==> src/rtl/int2fp_conv.sv <==
// int2fp_conv: multi-cycle integer to IEEE 754 binary floating-point converter.
// Converts a signed or unsigned INT_W-bit integer into a {sign, exponent, mantissa}
// word with EXP_W exponent bits and MAN_W stored-mantissa bits, using either
// truncation or round-to-nearest-even. Overflow saturates to +/-infinity.
//
// Ports:
//   clk      - clock, all logic on rising edge
//   reset    - synchronous, active-high
//   dataIn   - integer operand, latched on accept
//   rnd      - rounding mode (0 = truncate, 1 = nearest-even), latched on accept
//   R_I      - request, accepted only while idle
//   dataOut  - converted result, held until the next result
//   R_O      - one-cycle pulse marking dataOut/ovf/inexact valid
//   busy     - high from accept until the result edge
//   ovf      - result saturated to infinity
//   inexact  - discarded bits were nonzero
//
// state | meaning
// IDLE  | waiting for R_I
// ABS   | take magnitude, short-cut zero
// NORM  | shift left until the leading 1 reaches the MSB
// ROUND | round, bias exponent, write result
module int2fp_conv #(
    parameter int INT_W  = 16,
    parameter int EXP_W  = 5,
    parameter int MAN_W  = 10,
    parameter int SIGNED = 1
) (
    input  logic                     clk,
    input  logic                     reset,
    input  logic [INT_W-1:0]         dataIn,
    input  logic                     rnd,
    input  logic                     R_I,
    output logic [EXP_W+MAN_W:0]     dataOut,
    output logic                     R_O,
    output logic                     busy,
    output logic                     ovf,
    output logic                     inexact
);

    // e only ever spans 0..INT_W-1
    localparam int E_W   = $clog2(INT_W);
    // Biased exponent width: room for BIAS + (INT_W-1) + rounding carry without wrap
    localparam int EB_W  = ((EXP_W > E_W) ? EXP_W : E_W) + 2;
    // Bits below the leading 1, padded so m, G and S always exist
    localparam int EXT_W = INT_W + MAN_W + 1;

    localparam logic [EB_W-1:0] BIAS = {{(EB_W-EXP_W+1){1'b0}}, {(EXP_W-1){1'b1}}};
    localparam logic [EB_W-1:0] EMAX = {{(EB_W-EXP_W){1'b0}}, {EXP_W{1'b1}}};

    typedef enum logic [1:0] {IDLE, ABS, NORM, ROUND} state_t;

    state_t           state;
    logic [INT_W-1:0] mag;
    logic [E_W-1:0]   e;
    logic             sign_r;
    logic             rnd_r;

    logic [EXT_W-1:0] ext;
    logic [MAN_W-1:0] m_trunc;
    logic             g_bit;
    logic             s_bit;
    logic             round_up;
    logic [MAN_W:0]   m_sum;
    logic [EB_W-1:0]  eb;

    always_comb begin
        ext      = {mag[INT_W-2:0], {(MAN_W+2){1'b0}}};
        m_trunc  = ext[EXT_W-1 -: MAN_W];
        g_bit    = ext[EXT_W-1-MAN_W];
        s_bit    = |ext[EXT_W-2-MAN_W:0];
        round_up = rnd_r & g_bit & (s_bit | m_trunc[0]);
        // A carry out of the mantissa leaves m_sum[MAN_W-1:0] at zero and bumps e
        m_sum    = {1'b0, m_trunc} + (MAN_W+1)'(round_up);
        eb       = EB_W'(e) + BIAS + EB_W'(m_sum[MAN_W]);
    end

    always_ff @(posedge clk) begin
        if (reset) begin
            state   <= IDLE;
            mag     <= '0;
            e       <= '0;
            sign_r  <= 1'b0;
            rnd_r   <= 1'b0;
            dataOut <= '0;
            R_O     <= 1'b0;
            busy    <= 1'b0;
            ovf     <= 1'b0;
            inexact <= 1'b0;
        end else begin
            R_O <= 1'b0;
            case (state)
                IDLE: begin
                    if (R_I) begin
                        mag    <= dataIn;
                        rnd_r  <= rnd;
                        sign_r <= (SIGNED != 0) && dataIn[INT_W-1];
                        busy   <= 1'b1;
                        state  <= ABS;
                    end
                end
                ABS: begin
                    // Negating the most negative value gives 2^(INT_W-1) as unsigned
                    if (mag == '0) begin
                        dataOut <= '0;
                        ovf     <= 1'b0;
                        inexact <= 1'b0;
                        R_O     <= 1'b1;
                        busy    <= 1'b0;
                        state   <= IDLE;
                    end else begin
                        mag   <= sign_r ? (~mag + 1'b1) : mag;
                        e     <= E_W'(INT_W-1);
                        state <= NORM;
                    end
                end
                NORM: begin
                    if (mag[INT_W-1]) begin
                        state <= ROUND;
                    end else begin
                        mag <= mag << 1;
                        e   <= e - 1'b1;
                    end
                end
                ROUND: begin
                    inexact <= g_bit | s_bit;
                    if (eb >= EMAX) begin
                        dataOut <= {sign_r, {EXP_W{1'b1}}, {MAN_W{1'b0}}};
                        ovf     <= 1'b1;
                    end else begin
                        dataOut <= {sign_r, eb[EXP_W-1:0], m_sum[MAN_W-1:0]};
                        ovf     <= 1'b0;
                    end
                    R_O   <= 1'b1;
                    busy  <= 1'b0;
                    state <= IDLE;
                end
                default: state <= IDLE;
            endcase
        end
    end

endmodule
==> config.mk <==
export PLATFORM = asap7
export DESIGN_NAME = int2fp_conv
export DESIGN_NICKNAME = d
export VERILOG_FILES = /design/src/rtl/int2fp_conv.sv
export SDC_FILE = /design/constraint.sdc
export NUM_CORES = 1
export LEC_CHECK = 0
export ABC_AREA = 1
export BUFFER_PORTS_ARGS = -buffer_cell BUFx3_ASAP7_75t_R
export CAP_MARGIN = 20
export CORE_MARGIN = 1
export CORE_UTILIZATION = 50
export CORNER = TC
export DETAILED_ROUTE_END_ITERATION = 10
export PLACE_DENSITY_LB_ADDON = 0.25
export REMOVE_ABC_BUFFERS = 1
export SYNTH_ARGS = -nofsm -noshare
export SYNTH_HDL_FRONTEND = slang
export SYNTH_SLANG_ARGS = --single-unit
==> constraint.sdc <==
# times in ps, capacitances in fF
create_clock -name clk -period 670 [get_ports clk]
set_clock_uncertainty 15 [all_clocks]
set_input_delay 67 -clock clk [delete_from_list [all_inputs] [get_ports clk]]
set_output_delay 67 -clock clk [all_outputs]
set_load 0.5 [all_outputs]
==> results of run 1 <==
==> cells in the mapped netlist <==
cell type	instances	area share (%)
INVx1	52	5.3
NOR2x2	2	0.68
NOR3x2	1	0.68
OAI21x1	27	7.4
AO21x1	21	4.3
OA21x2	15	3.6
AOI22x1	4	1.4
INVx2	2	0.27
AO32x1	9	2.5
BUFx3	2	0.41
NAND3x1	4	1.5
BUFx2	14	2.4
AND4x1	1	0.24
AND2x2	10	2.0
NAND2x1	48	9.8
AOI21x1	36	9.8
AOI221x1	1	0.48
BUFx4f	1	0.27
NOR3x1	1	0.38
AO221x1	2	0.68
OR3x1	6	1.2
NOR2x1	27	5.5
NAND2x2	3	1.0
DFFHQNx1	44	30
XOR2x2	12	4.5
BUFx12f	1	0.61
AND3x1	11	2.3
AO22x1	2	0.61
==> flip-flops by register name, indices dropped and copies added (netlist names) <==
register  count
state         2
mag          16
R_O           1
inexact       1
e             4
sign_r        1
ovf           1
rnd_r         1
dataOut      16
busy          1
==> critical path, stage by stage (launching register included) <==
cell      delay (ps)
DFFHQNx1          88
NOR2x1            70
INVx2             44
AOI21x1           31
OAI21x1           95
NOR2x2            86
NAND2x1           33
AOI21x1           13
==> stage by stage <==
stage | util (%) | cells
floorplan | - | 341
global placement | 56.77 | 446
detailed placement | 56.77 | 446
CTS | 57.54 | 454
global route | 57.54 | 454
finish | 57.54 | 454
==> final cells by class <==
cell class,count,area (um2),share of cell area [%]
clock buffer,8,0.6269,1.332
timing repair buffer,39,3.412,7.249
sequential,44,12.83,27.26
multi-input combinational,243,25.88,54.99
tap,66,1.925,4.089
inverter,54,2.391,5.081
==> metal layers <==
| layer | vias to the layer above | part of all wire (%) | GRT usage (%) |
|---|---|---|---|
| M1 | 1231 | - | - |
| M2 | 1571 | 38 | 16.87 |
| M3 | 129 | 51 | 16.81 |
| M4 | 26 | 7.9 | 2.453 |
| M5 | 2 | 2.9 | 2.078 |
| M6 | 0 | 0 | 0 |
| M7 | - | 0 | 0 |
==> power breakdown <==
group          switching (mW)  internal [mW]
Sequential             0.0103         0.0894
Clock                  0.0246         0.0132
Combinational          0.0626         0.0454
==> worst max-delay path by stage <==
| stage | to | slack [ps] | cells after the start |
|---|---|---|---|
| floorplan | mag[0]$_SDFFE_PP0P_ | 253 | 7 |
| global placement | mag[9]$_SDFFE_PP0P_ | 204 | 7 |
| detailed placement | mag[8]$_SDFFE_PP0P_ | 195 | 7 |
| CTS | mag[8]$_SDFFE_PP0P_ | 185 | 7 |
| global route | mag[8]$_SDFFE_PP0P_ | 164 | 7 |
| finish | mag[8]$_SDFFE_PP0P_ | 182 | 7 |
==> cell families after synthesis <==
group	share of synthesized area (%)
xor+xnor	4.510
simple gates	25.42
compound gates	30.71
buf+inv	9.293
flops	30.06
==> summary.txt, run 1 <==
Total power divided by cell area = 5218 nW/um2
HPWL after detailed placement = 573.4 um
Buffers added on ports = 39
Io pins = 40
Number of cells produced by synthesis = 359
Max_cap viols = 0
Synthesized area = 42.68 um2
Worst hold slack = 11.18 ps
Final number of hold-violating endpoints = 0
Number of distinct standard cells referenced by the synthesized netlist = 28
End of the worst register-to-register path = mag[8]$_SDFFE_PP0P_
Number of clock buffers inserted by TritonCTS = 5
Total length of routed wires = 771 um
Sink count of the clock tree = 44
Number of gates resized after CTS = 0
Terminating pin of the worst hold path = rnd_r$_SDFFE_PP0P_
Logic depth of the worst register-to-register path = 7
Total power after layout = 245.6 uW
Max-slew headroom = 32.97%
Arrival time of data at the critical path endpoint = 524 ps
Routed M2 length = 294 um
Standard-cell row count = 33
Area Overhead vs Synth = 10.28%
Placeable Area = 81.79 um2
Via-per-instance ratio = 6.518
Area of all placed cells without fillers = 47.06 um2
Worst ir drop on vdd = 0.001461 V
Clock tree from TritonCTS = done
First-pass iteration count of the detailed router = 4
Fraction of layout cells with a size suffix above 1 = 23.71%
Startpoint kind of the worst setup timing path = flip-flop
Run status = finished clean
Post-detailed-route count of antenna-violating nets = 0
Final critical path time including I/O delays and setup = 488.2 ps
Path type of the worst setup path = reg -> reg
Pin count of the biggest net entering global routing = 36
Reported leakage power = 39.35 nW
Starting utilization of the core area = 52.17%
Seq/Total Area, Yosys = 30.06%
Slew at the pin closest to its max-slew limit = 214.5 ps
Maximum achievable frequency = 2.048 GHz
Critical R2R Launch = state[0]$_SDFFE_PP0P_
Top library cells by usage in the layout, fill and taps aside = 52 x INVx1, 48 x NAND2x1, 44 x DFFHQNx1
Number of inserted filler cells in the final layout = 473
Post-placement setup slack = 194.7 ps
NumNets Final = 407
Clock transition at the register clock pins on the worst setup and hold paths after CTS = 41 ps
M3 routed WL = 392 um
CTS root buf = BUFx2
Total length of routed M4 wires = 61 um
Insertion delay of the later-clocked pin in the worst-skew pair = 57 ps
RSZ-0062 raised after global routing = no
Deepest clock path buffer count = 2
Worst hold path type = in -> reg
Via count = 2959
Number of hold buffers added after CTS = 0
Most common cell after layout, fill and taps aside = INVx1
DP Area = 46.44 um2
Capturing element type of the critical path = flip-flop
Min-Delay Path Depth = 2
DIE HEIGHT = 11.24 um
Mean Syn Cell Area = 0.1189 um2
Required time of the worst setup path = 706 ps
Post-route clock period utilization = 72.87%
Level count of the clock H-tree = 2
Number of global-route vias before repair = 2867
Total congestion overflow after global routing = 0
FF-to-FF setup slack = 182 ps
Final-report max-slew violation count = 0
Gp weighted congestion = 0.5633
Synthesis-stage register bit count = 44
Largest fanout of any net on the critical path = 18
Number of buffers added for setup after CTS = 0
Area of the die = 126.3 um2
Detailed-route DRC error count = 0
Diode count = 0
Total negative slack for setup checks = 0 ps
Routed wirelength normalized by instance count = 1.698 um
Worst setup startpoint = state[0]$_SDFFE_PP0P_
Global-route wire length before repair = 1280 um
Yosys Warn Count = 1
Hold path start = rnd
Die width = 11.24 um
Finish-stage setup viols = 0
Worst Setup Slack, final = 181.8 ps
Overall global routing resource usage = 7.890%
Initial drt markers = 62
(Power assumes the default switching activity.)
==> run 2: changes to the inputs <==
- clock period: 670 -> 430 ps (I/O delays scaled with it)
==> run 2 against run 1 <==
Clock power rose to 2.8 times the previous value. Global-route usage is 0.34 points higher. Worst hold slack got worse by 7.0 ps. Utilization grew 2.0 points. Via count grew 4.3%. Critical endpoint is now busy$_SDFFE_PP0P_. Largest cell class unchanged.
==> summary.txt, run 2 (synthesized netlist as in run 1, its figures left out) <==
Area of the die = 126.3 um2 (unchanged)
Reported leakage power = 41.99 nW (was 39.35 nW)
Fraction of layout cells with a size suffix above 1 = 25.81% (was 23.71%)
Number of buffers added for setup after CTS = 0 (unchanged)
Initial drt markers = 73 (was 62)
Max_cap viols = 0 (unchanged)
Global-route wire length before repair = 1337 um (was 1280 um)
Most common cell after layout, fill and taps aside = INVx1 (unchanged)
Post-detailed-route count of antenna-violating nets = 0 (unchanged)
Via count = 3086 (was 2959)
Path type of the worst setup path = reg -> reg (unchanged)
Combinational Power Share = 40.2% (was 44.0%)
Critical path, cell by cell = NAND2x2 > NOR2x2 > NAND2x2 > NOR3x2 > AOI21x1 > NOR2x1 > INVx2 > AO21x1 > AND2x2 (was NOR2x1 > INVx2 > AOI21x1 > OAI21x1 > NOR2x2 > NAND2x1 > AOI21x1)
Total power divided by cell area = 8892 nW/um2 (was 5218 nW/um2)
Top cell by count, worst path = NAND2x2 (was AOI21x1)
Top library cells by usage in the layout, fill and taps aside = 52 x INVx1, 48 x NAND2x1, 47 x BUFx3 (was 52 x INVx1, 48 x NAND2x1, 44 x DFFHQNx1)
Detailed-route DRC error count = 0 (unchanged)
Deepest clock path buffer count = 2 (unchanged)
Largest registers ranked by flip-flop count = dataOut x16, mag x16, e x4 (unchanged)
Total length of routed wires = 798 um (was 771 um)
NumNets Final = 418 (was 407)
Pin count of the biggest net entering global routing = 25 (was 36)
Maximum achievable frequency = 2.693 GHz (was 2.048 GHz)
HPWL after detailed placement = 604.2 um (was 573.4 um)
Global-route M2 utilization = 18.37% (was 16.87%)
Buffers added on ports = 39 (unchanged)
Placeable Area = 81.79 um2 (unchanged)
Hold path start = reset (was rnd)
Number of gates resized after CTS = 0 (unchanged)
Finish-stage setup viols = 0 (unchanged)
Diode count = 0 (unchanged)
Slew at the pin closest to its max-slew limit = 130.5 ps (was 214.5 ps)
Routed wirelength normalized by instance count = 1.716 um (was 1.698 um)
Stage delay of the slowest cell on the critical path = 70 ps (was 95 ps)
Required time of the worst setup path = 463 ps (was 706 ps)
Critical R2R Launch = mag[1]$_SDFFE_PP0P_ (was state[0]$_SDFFE_PP0P_)
Area Overhead vs Synth = 14.14% (was 10.28%)
Io pins = 40 (unchanged)
Cell internal power dissipation = 274.9 uW (was 147.9 uW)
Switching pwr = 158.2 uW (was 97.61 uW)
Largest fanout of any net on the critical path = 16 (was 18)
RSZ-0062 raised after global routing = no (unchanged)
Share of total power in the clock network = 24.2% (was 15.4%)
Sink count of the clock tree = 44 (unchanged)
Post-route clock period utilization = 86.35% (was 72.87%)
Worst hold path type = in -> reg (unchanged)
Fraction of power consumed by sequential logic = 35.6% (was 40.6%)
Final-report max-slew violation count = 0 (unchanged)
Final number of hold-violating endpoints = 0 (unchanged)
Standard-cell row count = 33 (unchanged)
Starting utilization of the core area = 52.17% (unchanged)
Final critical path time including I/O delays and setup = 371.3 ps (was 488.2 ps)
Insertion delay of the later-clocked pin in the worst-skew pair = 57 ps (about the same)
Layer carrying the most global-route usage = M2 (unchanged)
Total negative slack for setup checks = 0 ps (unchanged)
Arrival time of data at the critical path endpoint = 404 ps (was 524 ps)
Number of clock buffers inserted by TritonCTS = 5 (unchanged)
M3 usage = 17.43% (was 16.81%)
CTS root buf = BUFx2 (unchanged)
Clock transition at the register clock pins on the worst setup and hold paths after CTS = 44 ps (was 41 ps)
Switching share of total power = 36.53% (was 39.74%)
Startpoint kind of the worst setup timing path = flip-flop (unchanged)
DIE HEIGHT = 11.24 um (unchanged)
M4 Use GR = 2.195% (was 2.453%)
Run status = finished clean (unchanged)
Number of global-route vias before repair = 2943 (was 2867)
Gp weighted congestion = 0.5526 (was 0.5633)
Overall global routing resource usage = 8.228% (was 7.890%)
Worst hold slack = 4.194 ps (was 11.18 ps)
Worst setup startpoint = mag[1]$_SDFFE_PP0P_ (was state[0]$_SDFFE_PP0P_)
First-pass iteration count of the detailed router = 2 (was 4)
Max-slew headroom = 59.22% (was 32.97%)
Capturing element type of the critical path = flip-flop (unchanged)
Worst ir drop on vdd = 0.002727 V (was 0.001461 V)
Clock tree from TritonCTS = done (unchanged)
Via-per-instance ratio = 6.637 (was 6.518)
Die width = 11.24 um (unchanged)
Level count of the clock H-tree = 2 (unchanged)
Cell type of the slowest stage on the worst timing path = DFFHQNx1 (was OAI21x1)
Total congestion overflow after global routing = 0 (unchanged)
Number of hold buffers added after CTS = 1 (was 0)
==> run 2: cell count changes in the layout (fill, tap and decap cells not counted) <==
| cell | before | now |
|---|---|---|
| BUFx24 | 0 | 2 |
| BUFx2 | 7 | 8 |
| BUFx3 | 39 | 47 |
==> run 2: worst paths after layout <==
check,depth (start not counted),slack [ps],end
worst max-delay path,9,59,busy$_SDFFE_PP0P_
worst max register to register,9,59,busy$_SDFFE_PP0P_
worst min-delay path,2,4,dataOut[2]$_SDFFE_PP0P_
worst min register to register,3,48,dataOut[15]$_SDFFE_PP0P_
==> run 2: metrics by stage <==
| step | utilization [%] | area (um2) | std cells | power, mW | setup slack, ps |
|---|---|---|---|---|---|
| after floorplan | - | 41.10 | 341 | 0.3051 | 13.19 |
| after detailed placement | 57.63 | 47.14 | 454 | 0.3326 | 61.91 |
| after global routing | 59.55 | 48.71 | 465 | 0.4463 | 43.29 |
| after global placement | 57.63 | 47.14 | 454 | 0.3310 | 68.76 |
| after CTS | 59.38 | 48.57 | 463 | 0.4337 | 59.13 |
| final | 59.55 | 48.71 | 465 | 0.4331 | 58.70 |
==> run 2: routing by layer <==
metal | up-vias | wire length (um)
M1 | 1253 | -
M2 | 1652 | 310
M3 | 157 | 399
M4 | 24 | 63
M5 | 0 | 24
M6 | 0 | 0
M7 | - | 0
==> run 2: area by class of cell <==
| cell class | count | area (um2) |
|---|---|---|
| well taps | 66 | 1.925 |
| flip-flops and latches | 44 | 12.83 |
| fillers | 478 | 33.08 |
| repair buffers | 50 | 4.330 |
| inverters | 54 | 2.391 |
| clock buffers | 8 | 1.356 |
| multi-input cells | 243 | 25.88 |
==> run 2: power by group through the flow <==
stage / clock network (mW) / registers, mW / logic (mW)
2_1_floorplan: 0 / 0.159 / 0.146
3_3_place_gp: 0 / 0.160 / 0.171
4_1_cts: 0.106 / 0.154 / 0.174
5_1_grt: 0.109 / 0.155 / 0.182
3_5_place_dp: 0 / 0.160 / 0.173
6_report: 0.105 / 0.154 / 0.174
==> run 2: worst max-delay path, delay by kind of cell, from the launching register on <==
kind / cells / cell delay [ps]
simple gates: 6 / 158
flops: 1 / 70
compound gates: 2 / 61
buf+inv: 1 / 53
==> run 3: changes to the inputs <==
- CORE_MARGIN: 1 -> 3
- CORE_UTILIZATION: 50 -> 53
==> run 3 against run 2 <==
Sequential cell count stayed put. Non-clock buffer count decreased by 1. Global-route usage fell by 3.6 points. Sequential power about the same. Design area fell by 1.2%. Critical path type unchanged. Highest routed layer unchanged. Setup slack improved by 2.9 ps. Combinational power hardly changed. First-iteration DRC count fell by 36%.
==> summary.txt, run 3 (synthesized netlist as in run 1, its figures left out) <==
Run status = finished clean (unchanged)
Sink count of the clock tree = 44 (unchanged)
Deepest clock path buffer count = 2 (unchanged)
Most common cell after layout, fill and taps aside = INVx1 (unchanged)
Total length of routed M4 wires = 79 um (was 63 um)
Total length of routed wires = 874 um (was 798 um)
M3 usage = 9.030% (was 17.43%)
Diode count = 0 (unchanged)
RSZ-0062 raised after global routing = no (unchanged)
HPWL after detailed placement = 673.9 um (was 604.2 um)
Standard-cell row count = 32 (was 33)
Area of the die = 224.2 um2 (was 126.3 um2)
Reported leakage power = 41.10 nW (was 41.99 nW)
Global-route wire length before repair = 1390 um (was 1337 um)
Global-route M2 utilization = 10.09% (was 18.37%)
CTS root buf = BUFx2 (unchanged)
Worst ir drop on vdd = 0.002118 V (was 0.002727 V)
Largest registers ranked by flip-flop count = dataOut x16, mag x16, e x4 (unchanged)
Max_cap viols = 0 (unchanged)
Startpoint kind of the worst setup timing path = flip-flop (unchanged)
Path type of the worst setup path = reg -> reg (unchanged)
Area Overhead vs Synth = 12.74% (was 14.14%)
Insertion delay of the later-clocked pin in the worst-skew pair = 58 ps (was 57 ps)
Clock transition at the register clock pins on the worst setup and hold paths after CTS = 42 ps (was 44 ps)
Layer carrying the most global-route usage = M2 (unchanged)
Placeable Area = 76.98 um2 (was 81.79 um2)
Overall global routing resource usage = 4.652% (was 8.228%)
Routed M2 length = 342 um (was 310 um)
Final number of hold-violating endpoints = 0 (unchanged)
Post-detailed-route count of antenna-violating nets = 0 (unchanged)
Required time of the worst setup path = 462 ps (was 463 ps)
Final-report max-slew violation count = 0 (unchanged)
Number of buffers added for setup after CTS = 0 (unchanged)
Finish-stage setup viols = 0 (unchanged)
Number of inserted filler cells in the final layout = 458 (was 478)
Final critical path time including I/O delays and setup = 368.4 ps (was 371.3 ps)
Maximum achievable frequency = 2.715 GHz (was 2.693 GHz)
Total power divided by cell area = 8378 nW/um2 (was 8892 nW/um2)
Gp weighted congestion = 0.5617 (was 0.5526)
Via count = 3053 (was 3086)
Logic depth of the worst register-to-register path = 9 (unchanged)
Starting utilization of the core area = 55.44% (was 52.17%)
Top library cells by usage in the layout, fill and taps aside = 52 x INVx1, 48 x NAND2x1, 47 x BUFx3 (unchanged)
Pin count of the biggest net entering global routing = 25 (unchanged)
M4 Use GR = 1.905% (was 2.195%)
Worst setup startpoint = mag[2]$_SDFFE_PP0P_ (was mag[1]$_SDFFE_PP0P_)
Largest fanout of any net on the critical path = 16 (unchanged)
Detailed-route DRC error count = 0 (unchanged)
Total negative slack for setup checks = 0 ps (unchanged)
Number of global-route vias before repair = 2815 (was 2943)
Critical R2R Launch = mag[2]$_SDFFE_PP0P_ (was mag[1]$_SDFFE_PP0P_)
Post-route clock period utilization = 85.67% (was 86.35%)
Worst Setup Slack, final = 61.61 ps (was 58.70 ps)
Worst hold path type = in -> reg (unchanged)
Slew at the pin closest to its max-slew limit = 112.6 ps (was 130.5 ps)
FF-to-FF setup slack = 62 ps (was 59 ps)
Capturing element type of the critical path = flip-flop (unchanged)
Number of clock buffers inserted by TritonCTS = 5 (unchanged)
Level count of the clock H-tree = 2 (unchanged)
Via-per-instance ratio = 6.608 (was 6.637)
NumNets Final = 417 (was 418)
End of the worst register-to-register path = inexact$_SDFFE_PP0P_ (was busy$_SDFFE_PP0P_)
Post-placement setup slack = 59.66 ps (was 61.91 ps)
Buffers added on ports = 39 (unchanged)
DIE HEIGHT = 14.97 um (was 11.24 um)
Fraction of layout cells with a size suffix above 1 = 25.63% (was 25.81%)
Initial drt markers = 47 (was 73)
M3 routed WL = 414 um (was 399 um)
Routed wirelength normalized by instance count = 1.892 um (was 1.716 um)
Io pins = 40 (unchanged)
Endpoint of the most critical setup path = inexact$_SDFFE_PP0P_ (was busy$_SDFFE_PP0P_)
First-pass iteration count of the detailed router = 4 (was 2)
Max-slew headroom = 64.83% (was 59.22%)
Arrival time of data at the critical path endpoint = 400 ps (was 404 ps)
Die width = 14.97 um (was 11.24 um)
Total congestion overflow after global routing = 0 (unchanged)
Clock tree from TritonCTS = done (unchanged)
run 3: where the power goes:
part,internal [mW],switching [mW]
logic,0.0735,0.101
registers,0.139,0.0138
clock network,0.0355,0.0400
run 3: cell type report:
type | count | area [um2] | area share [%]
multi-input cells | 243 | 25.88 | 53.79
flip-flops and latches | 44 | 12.83 | 26.67
repair buffers | 49 | 4.257 | 8.848
inverters | 54 | 2.391 | 4.970
well taps | 64 | 1.866 | 3.879
clock buffers | 8 | 0.8894 | 1.848
run 3: metrics by stage:
step | cells | hold WS (ps) | cell area, um2 | power [mW] | util (%)
after global routing | 462 | 0.4284 | 48.11 | 0.4157 | 62.50
after global placement | 452 | 49.77 | 47.08 | 0.3312 | 61.16
after floorplan | 341 | 22.71 | 41.10 | 0.3051 | -
after detailed placement | 452 | 50.72 | 47.08 | 0.3325 | 61.16
final | 462 | 2.609 | 48.11 | 0.4031 | 62.50
after CTS | 461 | 1.063 | 48.04 | 0.4039 | 62.41
run 3: timing repair:
action,in CTS,in global routing
endpoints found under the hold margin,1,1
gates resized for setup,0,0
hold buffers,1,1
run 3: worst min path at each step:
stage / startpoint / end / slack [ps] / cells past startpoint
floorplan: reset / dataOut[0]$_SDFFE_PP0P_ / 23 / 1
global placement: dataOut[15]$_SDFFE_PP0P_ / dataOut[15]$_SDFFE_PP0P_ / 50 / 3
detailed placement: dataOut[15]$_SDFFE_PP0P_ / dataOut[15]$_SDFFE_PP0P_ / 51 / 3
CTS: dataIn[15] / sign_r$_SDFFE_PP0P_ / 1 / 3
global route: rnd / rnd_r$_SDFFE_PP0P_ / 0.4 / 3
finish: rnd / rnd_r$_SDFFE_PP0P_ / 3 / 3
run 3: metal layers:
| metal | share of wire (%) | vias to the layer above |
|---|---|---|
| M1 | - | 1251 |
| M3 | 47 | 140 |
| M5 | 4.2 | 0 |
| M2 | 39 | 1633 |
| M4 | 9.0 | 29 |
| M7 | 0 | - |
| M6 | 0 | 0 |
run 3: worst max-delay path: stages (launching register included):
cell and delay (ps):
DFFHQNx1 68, NAND2x1 27, NOR2x2 25, NAND2x2 26, NOR3x2 26, AOI21x1 33, NOR2x1 36, INVx2 53
AO21x1 28, AND2x2 19
